File: config.mk
export PLATFORM = ihp-sg13g2
export DESIGN_NAME = shift_register
export DESIGN_NICKNAME = d
export VERILOG_FILES = /design/src/rtl/shift_register.sv
export SDC_FILE = /design/constraint.sdc
export NUM_CORES = 1
export LEC_CHECK = 0
export ABC_CLOCK_PERIOD_IN_PS = 800
export BUFFER_PORTS_ARGS = -buffer_cell sg13g2_buf_2
export CAP_MARGIN = 10
export CELL_PAD_IN_SITES_DETAIL_PLACEMENT = 1
export CELL_PAD_IN_SITES_GLOBAL_PLACEMENT = 2
export CORE_AREA = 30 30 93 96
export DETAILED_ROUTE_END_ITERATION = 8
export DIE_AREA = 0 0 123 126
export PLACE_DENSITY_LB_ADDON = 0.1
export REMOVE_ABC_BUFFERS = 1
export SYNTH_ARGS = -nofsm -noshare
export SYNTH_HDL_FRONTEND = slang
export SYNTH_SLANG_ARGS = --single-unit
File: constraint.sdc
create_clock -name clk -period 0.8 [get_ports clk]
set_input_delay 0.12 -clock clk [delete_from_list [all_inputs] [get_ports clk]]
set_output_delay 0.12 -clock clk [all_outputs]
set_load 0.02 [all_outputs]
File: src/rtl/shift_register.sv
// shift_register: serial-in parallel-out shift register with synchronous active-low reset
module shift_register #(
  parameter int              WIDTH      = 8,
  parameter bit              SHIFT_LEFT = 1'b1,
  parameter logic [WIDTH-1:0] RESET_VAL = '0
) (
  input  logic             clk,
  input  logic             reset,
  input  logic             in,
  output logic [WIDTH-1:0] out
);
  always_ff @(posedge clk)
    out <= !reset ? RESET_VAL : SHIFT_LEFT ? {out[WIDTH-2:0], in} : {in, out[WIDTH-1:1]};
endmodule

==> flow_summary.ini <==
[cells_and_area]
num_antenna_cells = 0
reg.largest.list = out x8
largest_reg_flops = 8
fin_util_pct = 16.0
fin_area_sq_um = 640
num-fill-cells = 314
layout_common_cells = buf_2, and2_1, dfrbpq_1, tiehi
multiInputGateArea_sq_um = 72.6
seq_area_sq_um = 392
fin_nets = 42
area_growth_pct = 35.8
final_cells = 37
drive_above_1_share_pct = 35.1
largest-register = out
final_common_cell = buf_2

[sta]
tightest_slew_ns = 0.0746
fmax_ghz = 1.75
period_share_pct = 71.3
timing.setup.tns_ns = 0
timing.hold.ws_ns = 0.125
fin_crit_ns = 0.571
drv_fanout = 0
fin_skew_ns = 0.000377
timing.slew.headroom_pct = 97.0
hold_viol_final = 0
rsz0062_at_grt = no
maxSlewViolCount = 0
setup_viol = 0

[placement]
place_area_sq_um = 613
place_congestion = 0.477
place_inst = 34
portBuffers = 10

[hold_path]
hp-class = in2reg

[clocking]
cts_root_buf = buf_2
clockBufferDepth = 2
clk_pin_slew_worst_paths_ns = 0.05
clock_latency_ns = 0.15
cts_hold_buf = 0
cts_buffers = 3
cts_resized = 0
h-tree-depth = 1
cts_setup_buffers = 0
cts.sinks = 8
cts_tree = done

[worst_setup_path]
critPathArrivalTime_ns = 0.45
crit_path_cell_trace = buf_2
cp-start-kind = flop
end_kind = output pin
crit_family = flip-flops
path_max_fanout = 2
crit_buf_inv = 1
critPathRequiredTime_ns = 0.68
crit_slowest_cell = dfrbpq_1
cpPeakStageDelay_ns = 0.20
path_class = reg2out

[global_route]
grt_usage_pct = 1.01
grt_pass1_vias = 182
grt_pass1_wl_mm = 1.43
antenna_found_initial = 0
grt_overflow = 0
grt_max_degree = 9

[power]
ir_drop_mv = 3.96
p_leak_nw = 208
powerDensity_nw_per_um2 = 1130

[floorplanning]
coreArea_sq_um = 4010
die_height_um = 126
num_tap_cells = 0
pin_count = 11
die-area_sq_um = 15500
rows = 17
chipWidth_um = 123
initial_core_util_pct = 11.8

[flow_run]
drv_cap = 0

[detailed_routing]
vias_per_cell = 3.84
vias = 142
routedWlPerCell_um = 25.5
drc = 0
wl_metal4_um = 0
wl_metal2_um = 427
drtAntennaViolNets = 0
dr_wl_metal3_um = 518
wl_um = 945
dr.first_iter.drc_count = 7
drt-pass1-iter-count = 2

[yosys]
syn_area_sq_um = 472
syn_avg_cell_area_sq_um = 27.7
synth_seq_cells = 8
yosys_warnings = 1
yosysUniqueCellTypes = 3
synthCells = 17
seq_area_frac_synth_pct = 83.1

[status]
status = complete, no violations
==> Yosys cell counts (all sizes together) <==
master	number	share of area, %
tiehi	1	1.5
dfrbpq	8	83
and2	8	15
==> worst paths after layout <==
| kind | from | end | slack, ns | depth (start not counted) |
|---|---|---|---|---|
| setup reg to reg | out[1] | out[2] | 0.41 | 1 |
| setup / recovery | out[1] | out[1] | 0.23 | 1 |
| hold reg to reg | out[3] | out[4] | 0.28 | 1 |
| hold / removal | in | out[0] | 0.13 | 2 |
==> through the flow <==
| stage | worst slack (ns) | total power, mW |
|---|---|---|
| after floorplan | 0.370 | 0.567 |
| after global placement | 0.369 | 0.580 |
| after detailed placement | 0.354 | 0.581 |
| after CTS | 0.207 | 0.736 |
| after global routing | 0.182 | 0.759 |
| final | 0.229 | 0.725 |
==> layout make-up <==
class	instances	share of cell area [%]
tie	8	9.07
timing repair buffer	10	14.2
sequential	8	61.2
clock buffer	3	4.25
multi-input combinational	8	11.3
==> power breakdown <==
part,internal (mW),switching [mW]
registers,0.547,0.00216
clock network,0.0740,0.0787
logic,0.00861,0.0144
total,0.630,0.0952
==> per-layer routing <==
layer	track usage, %	share of wire [%]
Metal5	0	0
Metal2	1.79	45
Metal3	2.18	55
Metal4	0	0
==> kinds of logic (layout without fill, tap and decap cells) <==
| family | Yosys count | after routing | share of synthesized area [%] |
|---|---|---|---|
| DFF | 8 | 8 | 83.1 |
| and+or+nand+nor | 8 | 8 | 15.4 |
| other | 1 | 8 | 1.54 |
| buffers and inverters | 0 | 13 | 0 |
Note: power is estimated with default switching activity, not from simulation.
